===== src/rtl/shadow_dump_collector_if.sv =====
`default_nettype none
// ============================================================================
// Module   : shadow_dump_collector_if
// Purpose  : Valid/ready word stream from the dump collector to the host readout.
// Revision : 1.0
// ============================================================================
interface shadow_dump_collector_if;
    logic [31:0] out_data;
    logic        out_valid;
    logic        out_ready;

    modport master (output out_data, output out_valid, input  out_ready);
    modport slave  (input  out_data, input  out_valid, output out_ready);
endinterface
`default_nettype wire


===== src/rtl/shadow_dump_collector.sv =====
`default_nettype none
// ============================================================================
// Module   : shadow_dump_collector
// Purpose  : Sweeps enabled shadow chains, packs serial bits into 32-bit words
//            with a per-chain trailer, and streams them out through a FWFT FIFO.
// Revision : 1.0
// ============================================================================
module shadow_dump_collector #(
    parameter int CHAINS     = 64,
    parameter int FIFO_DEPTH = 16
) (
    input  wire logic              sh_clk,
    input  wire logic              sh_rst,
    input  wire logic              start_i,
    input  wire logic [CHAINS-1:0] chain_mask_i,
    output logic      [CHAINS-1:0] dump_en_o,
    input  wire logic [CHAINS-1:0] ch_out_i,
    input  wire logic [CHAINS-1:0] ch_out_vld_i,
    input  wire logic [CHAINS-1:0] ch_out_done_i,
    output logic                   busy_o,
    output logic                   done_o,
    shadow_dump_collector_if.master out_if
);

    localparam int IW = (CHAINS > 1) ? $clog2(CHAINS) : 1;
    localparam int AW = $clog2(FIFO_DEPTH);
    localparam logic [AW:0] LVL_STALL = (AW+1)'(FIFO_DEPTH - 2);
    localparam logic [AW:0] LVL_FULL  = (AW+1)'(FIFO_DEPTH);
    localparam logic [IW:0] IDX_END   = (IW+1)'(CHAINS);

    typedef enum logic [2:0] {
        S_IDLE  = 3'd0,
        S_SEEK  = 3'd1,
        S_DUMP  = 3'd2,
        S_TRAIL = 3'd3,
        S_DRAIN = 3'd4
    } state_t;

    state_t            state_q;
    logic [CHAINS-1:0] mask_q;
    logic [IW:0]       idx_q;
    logic [31:0]       acc_q;
    logic [4:0]        bitpos_q;
    logic [15:0]       bitcnt_q;
    logic              busy_q;
    logic              done_q;

    logic [31:0]       mem_q [FIFO_DEPTH];
    logic [AW-1:0]     wptr_q;
    logic [AW-1:0]     rptr_q;
    logic [AW:0]       cnt_q;

    logic [IW-1:0]     w_sel;
    logic              w_grant;
    logic              w_bit;
    logic              w_vld;
    logic              w_done;
    logic              w_full;
    logic              w_pop;
    logic              w_push_d;
    logic [31:0]       w_push_data_d;
    logic [7:0]        w_idx8;

    assign w_sel   = idx_q[IW-1:0];
    assign w_idx8  = 8'(idx_q);
    assign w_full  = (cnt_q == LVL_FULL);
    // A grant needs two free slots so a trailing partial word plus trailer always fit.
    assign w_grant = (state_q == S_DUMP) && (cnt_q <= LVL_STALL);
    assign w_bit   = ch_out_i[w_sel];
    assign w_vld   = w_grant & ch_out_vld_i[w_sel];
    assign w_done  = w_grant & ch_out_done_i[w_sel];
    assign w_pop   = out_if.out_valid & out_if.out_ready;

    assign dump_en_o        = w_grant ? ({{(CHAINS-1){1'b0}}, 1'b1} << w_sel) : '0;
    assign busy_o           = busy_q;
    assign done_o           = done_q;
    assign out_if.out_valid = (cnt_q != '0);
    assign out_if.out_data  = out_if.out_valid ? mem_q[rptr_q] : 32'h0;

    always_comb begin
        w_push_d      = 1'b0;
        w_push_data_d = 32'h0;
        if (state_q == S_DUMP) begin
            if (w_vld && (bitpos_q == 5'd31)) begin
                w_push_d      = 1'b1;
                w_push_data_d = {w_bit, acc_q[30:0]};
            end
        end else if ((state_q == S_TRAIL) && !w_full) begin
            w_push_d      = 1'b1;
            w_push_data_d = (bitpos_q != 5'd0) ? acc_q : {8'hA5, w_idx8, bitcnt_q};
        end
    end

    always_ff @(posedge sh_clk or posedge sh_rst) begin
        if (sh_rst) begin
            state_q  <= S_IDLE;
            mask_q   <= '0;
            idx_q    <= '0;
            acc_q    <= 32'h0;
            bitpos_q <= 5'd0;
            bitcnt_q <= 16'h0;
            busy_q   <= 1'b0;
            done_q   <= 1'b0;
        end else begin
            done_q <= 1'b0;
            case (state_q)
                S_IDLE: begin
                    if (start_i) begin
                        mask_q  <= chain_mask_i;
                        idx_q   <= '0;
                        busy_q  <= 1'b1;
                        state_q <= S_SEEK;
                    end
                end
                S_SEEK: begin
                    if (idx_q >= IDX_END) begin
                        state_q <= S_DRAIN;
                    end else if (mask_q[w_sel]) begin
                        state_q <= S_DUMP;
                    end else begin
                        idx_q <= idx_q + 1'b1;
                    end
                end
                S_DUMP: begin
                    if (w_vld) begin
                        if (bitpos_q == 5'd31) begin
                            acc_q <= 32'h0;
                        end else begin
                            acc_q[bitpos_q] <= w_bit;
                        end
                        bitpos_q <= bitpos_q + 5'd1;
                        if (bitcnt_q != 16'hFFFF) begin
                            bitcnt_q <= bitcnt_q + 16'd1;
                        end
                    end
                    if (w_done) begin
                        state_q <= S_TRAIL;
                    end
                end
                S_TRAIL: begin
                    if (!w_full) begin
                        if (bitpos_q != 5'd0) begin
                            bitpos_q <= 5'd0;
                            acc_q    <= 32'h0;
                        end else begin
                            bitcnt_q <= 16'h0;
                            idx_q    <= idx_q + 1'b1;
                            state_q  <= S_SEEK;
                        end
                    end
                end
                S_DRAIN: begin
                    if (cnt_q == '0) begin
                        done_q  <= 1'b1;
                        busy_q  <= 1'b0;
                        state_q <= S_IDLE;
                    end
                end
                default: state_q <= S_IDLE;
            endcase
        end
    end

    always_ff @(posedge sh_clk) begin
        if (w_push_d) begin
            mem_q[wptr_q] <= w_push_data_d;
        end
    end

    always_ff @(posedge sh_clk or posedge sh_rst) begin
        if (sh_rst) begin
            wptr_q <= '0;
            rptr_q <= '0;
            cnt_q  <= '0;
        end else begin
            if (w_push_d) begin
                wptr_q <= wptr_q + 1'b1;
            end
            if (w_pop) begin
                rptr_q <= rptr_q + 1'b1;
            end
            case ({w_push_d, w_pop})
                2'b10:   cnt_q <= cnt_q + 1'b1;
                2'b01:   cnt_q <= cnt_q - 1'b1;
                default: cnt_q <= cnt_q;
            endcase
        end
    end

endmodule
`default_nettype wire


===== src/flat_wrapper.sv =====
// flat-port wrapper written by rule: the top's interface ports become plain ports
module shadow_dump_collector_flat 
#(
    parameter int CHAINS     = 64,
    parameter int FIFO_DEPTH = 16
)
  (sh_clk, sh_rst, start_i, chain_mask_i, dump_en_o, ch_out_i, ch_out_vld_i, ch_out_done_i, busy_o, done_o, out_if_out_data, out_if_out_valid, out_if_out_ready);
  shadow_dump_collector_if out_if_i ();
  input  wire logic sh_clk;
  input  wire logic sh_rst;
  input  wire logic start_i;
  input  wire logic [CHAINS-1:0] chain_mask_i;
  output logic      [CHAINS-1:0] dump_en_o;
  input  wire logic [CHAINS-1:0] ch_out_i;
  input  wire logic [CHAINS-1:0] ch_out_vld_i;
  input  wire logic [CHAINS-1:0] ch_out_done_i;
  output logic busy_o;
  output logic done_o;
  output wire logic [$bits(out_if_i.out_data)-1:0] out_if_out_data;
  output wire logic [$bits(out_if_i.out_valid)-1:0] out_if_out_valid;
  input wire logic [$bits(out_if_i.out_ready)-1:0] out_if_out_ready;
  assign out_if_out_data = out_if_i.out_data;
  assign out_if_out_valid = out_if_i.out_valid;
  assign out_if_i.out_ready = out_if_out_ready;
  shadow_dump_collector #(.CHAINS(CHAINS), .FIFO_DEPTH(FIFO_DEPTH)) u_core (.sh_clk(sh_clk), .sh_rst(sh_rst), .start_i(start_i), .chain_mask_i(chain_mask_i), .dump_en_o(dump_en_o), .ch_out_i(ch_out_i), .ch_out_vld_i(ch_out_vld_i), .ch_out_done_i(ch_out_done_i), .busy_o(busy_o), .done_o(done_o), .out_if(out_if_i));
endmodule

===== config.mk =====
export PLATFORM = asap7
export DESIGN_NAME = shadow_dump_collector_flat
export DESIGN_NICKNAME = d
export VERILOG_FILES = /design/src/rtl/shadow_dump_collector_if.sv /design/src/rtl/shadow_dump_collector.sv /design/src/flat_wrapper.sv
export SDC_FILE = /design/constraint.sdc
export NUM_CORES = 1
export LEC_CHECK = 0
export BUFFER_PORTS_ARGS = -buffer_cell BUFx4_ASAP7_75t_R
export CORE_MARGIN = 1
export CORE_UTILIZATION = 35
export CORNER = BC
export CTS_BUF_LIST = BUFx2_ASAP7_75t_R
export DETAILED_ROUTE_END_ITERATION = 8
export GPL_TIMING_DRIVEN = 0
export PLACE_DENSITY = 0.51
export SLEW_MARGIN = 20
export SYNTH_ARGS = -nofsm -noshare
export SYNTH_HDL_FRONTEND = slang
export SYNTH_SLANG_ARGS = --single-unit

===== constraint.sdc =====
# times in ps, capacitances in fF
create_clock -name sh_clk -period 520 [get_ports sh_clk]
set_input_delay 104 -clock sh_clk [delete_from_list [all_inputs] [get_ports sh_clk]]
set_output_delay 104 -clock sh_clk [all_outputs]
set_load 2 [all_outputs]

==> results of run 1 <==
==> flip-flops by register name, indices dropped and copies added, names as in the netlist <==
register         flops
u_core.idx_q         7
u_core.done_o        1
u_core.acc_q        31
u_core.state_q       3
u_core.mask_q       64
u_core.cnt_q         5
u_core.mem_q       512
u_core.rptr_q        4
u_core.bitcnt_q     16
u_core.busy_o        1
u_core.wptr_q        4
u_core.bitpos_q      5
==> cell type report <==
cell class              count  area, um^2
clock inverters            26       1.575
fillers                  7806       873.1
multi-input cells        2718       267.3
inverters                 380       16.68
clock buffers             191       13.92
repair buffers            361       37.50
well taps                 353       10.29
flip-flops and latches    653       202.7
tie cells                 141       6.167
plain buffers             358       28.29
==> cell families after synthesis <==
group           after synthesis  synth area share, %
fa+ha+maj                     1              0.03964
other cells                   1             0.008494
compound gates             1223                25.91
simple gates               1478                25.45
flops                       653                39.37
xor+xnor                     16               0.4983
buf+inv                     738                8.726
==> power groups by stage <==
stage | registers (mW) | logic [mW] | clock network, mW
after floorplan | 4.01 | 5.06 | 0
after detailed placement | 4.06 | 6.18 | 0
after CTS | 3.99 | 6.20 | 1.26
after global routing | 4.04 | 6.44 | 1.33
final | 3.99 | 6.20 | 1.24
after global placement | 4.07 | 6.16 | 0
==> per-layer routing <==
layer	part of all wire, %	vias to the layer above
M1	-	14930
M2	40	22620
M6	0	0
M7	0	-
M5	2.2	0
M4	9.9	308
M3	48	2077
==> worst max-delay path, stage by stage, from the launching register on <==
cell         delay (ps)
DFFASRHQNx1          56
BUFx2                33
BUFx2                38
BUFx2                35
AND3x1               31
BUFx2                27
AND3x1               20
BUFx4                19
==> stage by stage <==
step	instances	total power, mW	worst slack [ps]	instance area [um^2]	utilization [%]
final	5181	11.43	50.77	584.4	40.10
after global routing	5181	11.81	27.66	584.4	40.10
after detailed placement	4964	10.24	90.86	568.9	39.03
after CTS	5181	11.44	38.94	584.4	40.10
after global placement	4961	10.23	-2.547	567.9	38.97
after floorplan	4250	9.070	127.0	521.1	-
==> Yosys cell counts (7+ instances only) <==
cell type	n	share of area, %
AO21x1	138	2.3
OR4x1	19	0.38
BUFx2	278	3.9
OA21x2	596	12
DFFHQNx1	512	29
AOI211x1	8	0.27
AO221x1	25	0.71
XNOR2x2	16	0.50
AND2x2	109	1.9
AO33x2	8	0.23
OAI22x1	20	0.57
AND4x1	18	0.36
OAI21x1	32	0.72
NOR2x1	35	0.59
INVx1	379	3.2
AOI22x1	7	0.20
OA211x2	330	7.5
NAND2x1	888	15
AOI21x1	21	0.48
AO32x1	23	0.52
AND3x1	167	2.8
BUFx3	64	1.1
OR2x2	64	1.1
AO211x2	9	0.41
BUFx6f	14	0.40
DFFASRHQNx1	141	10
OR3x1	158	2.7
==> worst paths after layout <==
path / to / slack (ps)
worst max-delay path: dump_en_o[34] / 51
worst min-delay path: u_core.mask_q[36] / 25
worst max register to register: u_core.mem_q[10][31] / 101
worst min register to register: u_core.busy_o / 39
max in group asynchronous: u_core.acc_q[6] / 334
min in group sh_clk: u_core.mask_q[17] / 25
==> results.toml, run 1 <==
[timing]
fin_crit_ps = 469.2
tightest_slew_ps = 111.4
tns_ps = 0
finalCritPeriodShare_pct = 90.24
finClkSkew_ps = 11.19
slew_headroom_pct = 65.19
holdWs_ps = 24.67
timing.final.max_slew_violations = 0
rsz0062_at_grt = "no"
fmax_mhz = 2131
setup_viol = 0
finalHoldViolCount = 0

[setup_path]
r2r_cells = 12
cp-startpoint = "u_core.idx_q[2]"
critPathArrivalTime_ps = 365
required_ps = 416
setup.worst_path.start_class = "register"
endpoint_kind = "output pin"
crit_type = "register to output pin"
path_max_fanout = 10
r2r-start = "u_core.idx_q[1]"

[power]
power_leakage_nw = 367.1
comb_power_share_pct = 54.2
pwr_density_cell_mw_per_mm2 = 19550
p_clk_share_pct = 10.8
seqPwrFrac_pct = 34.9
p_int_mw = 7.089
ir_worst_vdd_mv = 7.550
power_switching_mw = 4.337
switching_share_pct = 37.96

[cells_and_area]
drive_gt1_share_pct = 43.10
finalNetCount = 4992
mostFrequentLayoutCells = "NAND2x1 (888), OA21x2 (596), DFFHQNx1 (512)"
layout_commonest_cell = "NAND2x1"
syn2layout_area_growth_pct = 13.48
n_antenna_cell = 0

[cts]
insertion_delay_ps = 97
cts_tree = "built"
cts_inserted_buffers = 118
cts_setup_buffers = 0
cts.repair.resized = 0
clockBufferDepth = 3
cts.sinks = 653
cts_root_buf = "BUFx2"
ctsHoldBuffers = 0
htreeDepth = 3
clkSlewWorstSetupHoldPaths_ps = 18

[routing]
drtIter0Drc = 742
postRouteAntennaNets = 0
drt-pass1-iter-count = 5
dr_wl_m4_mm = 1.604
wl_per_cell_um = 3.139
viasPerCell = 7.709
drcViolationCount = 0
routed_wl_mm = 16.27
wl_m3_mm = 7.760
m2Wirelength_mm = 6.542
num_vias = 39940

[floorplan]
die_h_um = 40.36
start_util_pct = 35.33
die-area_mm2 = 0.001629
rows = 141
core-area_mm2 = 0.001458
pin_count = 359
die_w_um = 40.36

[logic_synthesis]
synth-seq-cells = 653
yosys_warnings = 1
syn_avg_cell_area_um2 = 0.1253
synth-main-ff-cell = "DFFHQNx1"
syn_area_um2 = 515.0
postSynthCellCount = 4110
synth.distinct_cells = 45
synthArstFlopShare_pct = 21.59
synth_seq_area_share_pct = 39.37

[global_routing]
grt_pass1_vias = 35310
overflow = 0
grt_use_total_pct = 11.64
m4_usage_pct = 4.381
top_usage_layer = "M2"
use_m2_pct = 26.72
grt_max_degree = 39
grt_pass1_wl_mm = 22.74
m3_usage_pct = 23.64

[placed_design]
dp_hpwl_mm = 12.41
port-buffer-count = 358
routabilityCongestion = 0.5929

[worst_hold_path]
hp-class = "primary input to async pin"

[run_status]
status = "completed"

[flow_run]
max_cap_violations = 0
No activity file was read; power rests on OpenSTA's default activity.
==> run 2, diff against run 1 <==
Settings changed: CELL_PAD_IN_SITES_DETAIL_PLACEMENT set to 2, CELL_PAD_IN_SITES_GLOBAL_PLACEMENT set to 2, PLACE_DENSITY 0.51 to 0.74.
Clock period 520 ps to 381 ps, I/O delays scaled along.
==> run 2 against run 1 <==
Net effect:
- final cell count up 2.7%
- sequential share of layout area down 1.0 points
- worst hold slack got worse by 5.5 ps
- register-to-register slack lost 95 ps
- design area is 3.1% higher
- clock power increased by 33%
- core utilization grew 1.2 points
- the run now ends with negative setup slack unresolved
- count of clock-buffer cells in the layout fell by 18
- largest power group unchanged
==> results.toml, run 2 (synthesized netlist as in run 1, its figures left out) <==
[floorplan]
die_w_um = 40.36
core-area_mm2 = 0.001458
rows = 141
start_util_pct = 35.33
die-area_mm2 = 0.001629
pin_count = 359
die_h_um = 40.36

[timing]
fin_crit_ps = 405.5
timing.final.max_slew_violations = 0
rsz0062_at_grt = "yes"
fmax_mhz = 2466
tightest_slew_ps = 101.5
setup_viol = 32
finalHoldViolCount = 0
finalCritPeriodShare_pct = 106.4
final.setup.worst_slack_ps = -24.51
slew_headroom_pct = 68.29
tns_ps = -609.1
finClkSkew_ps = 10.03
holdWs_ps = 19.15

[global_routing]
grt_pass1_wl_mm = 24.58
grt_pass1_vias = 38550
overflow = 0
grt_use_total_pct = 12.51
grt_max_degree = 43

[cts]
clkSlewWorstSetupHoldPaths_ps = 21
cts.sinks = 653
cts_root_buf = "BUFx2"
htreeDepth = 3
cts_inserted_buffers = 116
cts_tree = "built"
clockBufferDepth = 3
insertion_delay_ps = 97

[setup_path]
cp-startpoint = "u_core.rptr_q[1]"
required_ps = 305
endpoint_kind = "output pin"
setup.worst_path.start_class = "register"
critPathArrivalTime_ps = 329
crit_type = "register to output pin"
reg2reg_slack_ps = 6
path_max_fanout = 10
r2r-start = "u_core.idx_q[1]"

[cells_and_area]
n_antenna_cell = 0
layout_commonest_cell = "NAND2x1"
drive_gt1_share_pct = 44.87
fin_util_pct = 41.34
syn2layout_area_growth_pct = 17.01
largest_reg_flops = 512
finalNetCount = 5141
fin_cells = 5323
regMostFlops = "u_core.mem_q"
top_regs = "u_core.mem_q (512), u_core.mask_q (64), u_core.acc_q (31)"
mostFrequentLayoutCells = "NAND2x1 (887), OA21x2 (596), DFFHQNx1 (512)"

[routing]
routed_wl_mm = 17.44
viasPerCell = 7.723
dr_wl_m4_mm = 1.502
drt-pass1-iter-count = 4
postRouteAntennaNets = 0
drcViolationCount = 0
num_vias = 41110
m2Wirelength_mm = 6.906
wl_m3_mm = 8.642
drtIter0Drc = 642
wl_per_cell_um = 3.277

[power]
power_leakage_nw = 386.4
power.total_mw = 16.04
ir_worst_vdd_mv = 8.915
pwr_density_cell_mw_per_mm2 = 26620

[run_status]
status = "finished, violations left"
violations = "negative setup slack"

[placed_design]
routabilityCongestion = 0.5914
dp.cells = 4964
port-buffer-count = 358
dp_hpwl_mm = 13.22

[flow_run]
max_cap_violations = 0

[worst_hold_path]
hp-class = "primary input to async pin"
## run 2: path summary, 6_finish.rpt
path	depth (start not counted)	endpoint
worst max-delay path	8	out_if_out_data[0]
worst min-delay path	4	u_core.acc_q[5]
worst max register to register	13	u_core.mem_q[7][27]
worst min register to register	1	u_core.busy_o
max in group asynchronous	6	u_core.mask_q[37]
min in group sh_clk	4	u_core.mask_q[18]
## run 2: layout make-up
type / count / area (um^2)
fillers: 9256 / 855.0
multi-input cells: 2718 / 267.8
flip-flops and latches: 653 / 202.7
repair buffers: 513 / 50.64
plain buffers: 357 / 33.46
inverters: 380 / 16.78
clock buffers: 173 / 12.61
well taps: 353 / 10.29
tie cells: 141 / 6.167
clock inverters: 35 / 2.041
## run 2: power breakdown
part | internal [mW] | switching (mW) | leakage (nW) | total (mW)
logic | 4.76 | 4.18 | 285 | 8.94
clock network | 0.621 | 1.03 | 8.67 | 1.65
registers | 4.56 | 0.882 | 92.3 | 5.44
total | 9.94 | 6.10 | 386 | 16.0
## run 2: routing by layer
metal  global-route usage (%)  vias to the layer above  share of wire (%)
M1                          -                    15230                  -
M2                      27.87                    23740                 40
M3                      26.36                     1830                 50
M4                      4.395                      315                8.6
M5                      2.181                        2                2.2
M6                          0                        0                  0
M7                          0                        -                  0
## run 2: per-stage QoR
| stage | setup WS, ps | cell area (um^2) |
|---|---|---|
| floorplan | 15.82 | 521.1 |
| global placement | -111.8 | 567.9 |
| detailed placement | -30.62 | 568.9 |
| CTS | -29.10 | 597.6 |
| global route | -43.79 | 602.6 |
| finish | -24.51 | 602.6 |
## run 2: timing repair
item | in CTS | in global routing
gates cloned | 2 | 5
setup buffers | 26 | 23
gates resized for setup | 173 | 75
endpoints found under the setup margin | 367 | 310
hold buffers | 95 | 1
pin swaps | 6 | 16
endpoints found under the hold margin | 89 | 1
## run 2: critical path, stage by stage (launching register included)
cell and delay, ps:
DFFASRHQNx1 45, BUFx6f 20, BUFx6f 21, BUFx12f 21, OA211x2 25, OR3x1 24, AND3x1 20, OA21x2 20
BUFx4 19
==> run 3, diff against run 2 <==
Settings changed: SETUP_SLACK_MARGIN set to 5.0.
==> run 3 against run 2 <==
Net effect:
- the flow still finishes with violations (negative setup slack)
- core utilization increased by 0.11 points
- design area rose by 0.26%
- worst hold slack worse by 1.6 ps
- global-route usage is essentially flat
- non-clock buffer count grew 1
- sequential power is essentially flat
- clock power about the same
- critical path type unchanged
- largest power group unchanged
==> results.toml, run 3 (synthesized netlist as in run 1, its figures left out) <==
[setup_path]
crit_chain = "BUFx6f -> BUFx6f -> BUFx12f -> OA211x2 -> OR3x1 -> AND3x1 -> OA21x2 -> BUFx4"
cp_common_cell = "BUFx6f"
worst_path_largest_cell_delay_ps = 45
crit_type = "register to output pin"
path_max_fanout = 10
setup.worst_path.start_class = "register"
crit_slowest_cell = "DFFASRHQNx1"
critPathArrivalTime_ps = 329
reg2reg_slack_ps = 7
crit_family = "buffers and inverters"
endpoint_kind = "output pin"
required_ps = 305
critPathBufInv = 4

[cells_and_area]
finalNetCount = 5142
layout_commonest_cell = "NAND2x1"
n_antenna_cell = 0
top_regs = "u_core.mem_q (512), u_core.mask_q (64), u_core.acc_q (31)"
drive_gt1_share_pct = 44.94
regMostFlops = "u_core.mem_q"
fin_cells = 5324
syn2layout_area_growth_pct = 17.32
postLayoutCellArea_um2 = 604.2
mostFrequentLayoutCells = "NAND2x1 (887), OA21x2 (596), DFFHQNx1 (512)"
fillers = 9263
largest_reg_flops = 512

[power]
pwr_density_cell_mw_per_mm2 = 26620
ir_worst_vdd_mv = 8.897
power.total_mw = 16.08
power_leakage_nw = 388.9

[routing]
wl_m3_mm = 8.612
m2Wirelength_mm = 6.887
num_vias = 41000
drtIter0Drc = 637
viasPerCell = 7.701
drcViolationCount = 0
dr_wl_m4_mm = 1.503
routed_wl_mm = 17.41
highest_layer = "M5"
postRouteAntennaNets = 0
wl_per_cell_um = 3.269
drt-pass1-iter-count = 4

[floorplan]
die-area_mm2 = 0.001629
start_util_pct = 35.33
core-area_mm2 = 0.001458
rows = 141
pin_count = 359
die_w_um = 40.36
die_h_um = 40.36

[placed_design]
port-buffer-count = 358
routabilityCongestion = 0.5914
dp_hpwl_mm = 13.22
dp.cells = 4964
placed_area_um2 = 568.9

[cts]
htreeDepth = 3
cts_root_buf = "BUFx2"
clockBufferDepth = 3
cts_tree = "built"
cts.sinks = 653
cts_inserted_buffers = 116
insertion_delay_ps = 96
clkSlewWorstSetupHoldPaths_ps = 21

[global_routing]
grt_max_degree = 43
grt_use_total_pct = 12.51
overflow = 0
grt_pass1_wl_mm = 24.58
grt_pass1_vias = 38540

[timing]
final.setup.worst_slack_ps = -23.70
holdWs_ps = 17.54
slew_headroom_pct = 68.34
tightest_slew_ps = 101.3
finalHoldViolCount = 0
fmax_mhz = 2471
finalCritPeriodShare_pct = 106.2
timing.final.max_slew_violations = 0
finClkSkew_ps = 10.22
rsz0062_at_grt = "yes"
setup_viol = 32
fin_crit_ps = 404.7

[run_status]
violations = "negative setup slack"
status = "finished, violations left"

[flow_run]
max_cap_violations = 0

[worst_hold_path]
hp-class = "primary input to async pin"
## run 3: cell count changes in the layout (fill, tap and decap cells not counted), moves of 2 or more
cell,delta
AND3x1,-2
BUFx3,+3
BUFx12f,+2
BUFx6f,+8
BUFx2,-13
BUFx4,-15
BUFx4f,+16
## run 3: metal layers
layer  up-vias  GRT usage, %
M7           -             0
M6           0             0
M5           0         2.171
M4         322         4.402
M3        1795         26.39
M2       23650         27.85
M1       15230             -
## run 3: area by class of cell
| cell class | count | area (um^2) | share of cell area [%] |
|---|---|---|---|
| plain buffers | 358 | 34.32 | 5.681 |
| clock buffers | 173 | 12.61 | 2.087 |
| clock inverters | 35 | 2.041 | 0.3379 |
| inverters | 380 | 16.78 | 2.778 |
| multi-input cells | 2718 | 268.1 | 44.37 |
| flip-flops and latches | 653 | 202.7 | 33.56 |
| well taps | 353 | 10.29 | 1.704 |
| tie cells | 141 | 6.167 | 1.021 |
| repair buffers | 513 | 51.12 | 8.461 |
## run 3: power by group
| part | internal (mW) | switching [mW] | leakage [nW] |
|---|---|---|---|
| registers | 4.56 | 0.882 | 92.3 |
| logic | 4.79 | 4.19 | 288 |
| clock network | 0.621 | 1.03 | 8.67 |
| total | 9.98 | 6.10 | 389 |
## run 3: repair_timing
item                                    CTS  global route
pin swaps                                10            22
hold buffers                             95             1
endpoints found under the hold margin    89             1
setup buffers                            24            28
endpoints found under the setup margin  504           398
gates cloned                              2             2
resized for setup                       202            96
## run 3: metrics by stage
stage	TNS, ps	setup WS, ps	util, %
2_1_floorplan	0	15.82	-
3_3_place_gp	-14824	-111.8	38.97
3_5_place_dp	-3636	-30.62	39.03
4_1_cts	-908.4	-29.10	41.03
5_1_grt	-1265	-43.68	41.45
6_report	-608.0	-23.70	41.45
## run 3: path summary, 6_finish.rpt
kind	startpoint	endpoint	cells after the start
setup / recovery	u_core.rptr_q[1]	out_if_out_data[0]	8
hold / removal	sh_rst	u_core.acc_q[5]	4
setup reg to reg	u_core.idx_q[0]	u_core.mem_q[6][19]	13
hold reg to reg	u_core.busy_o	u_core.busy_o	1
max in group asynchronous	sh_rst	u_core.mask_q[37]	6
min in group sh_clk	chain_mask_i[18]	u_core.mask_q[18]	4
## run 3: worst reg2reg max path, stage by stage, from the launching register on
cell and delay (ps):
DFFASRHQNx1 51, BUFx6f 18, BUFx3 14, NOR2x2 18, AND2x2 24, OR4x1 25
OA211x2 28, AO221x1 29, AO221x2 31, NAND2x2 21, BUFx3 24, OAI22x1 24
BUFx2 38, OA21x2 25
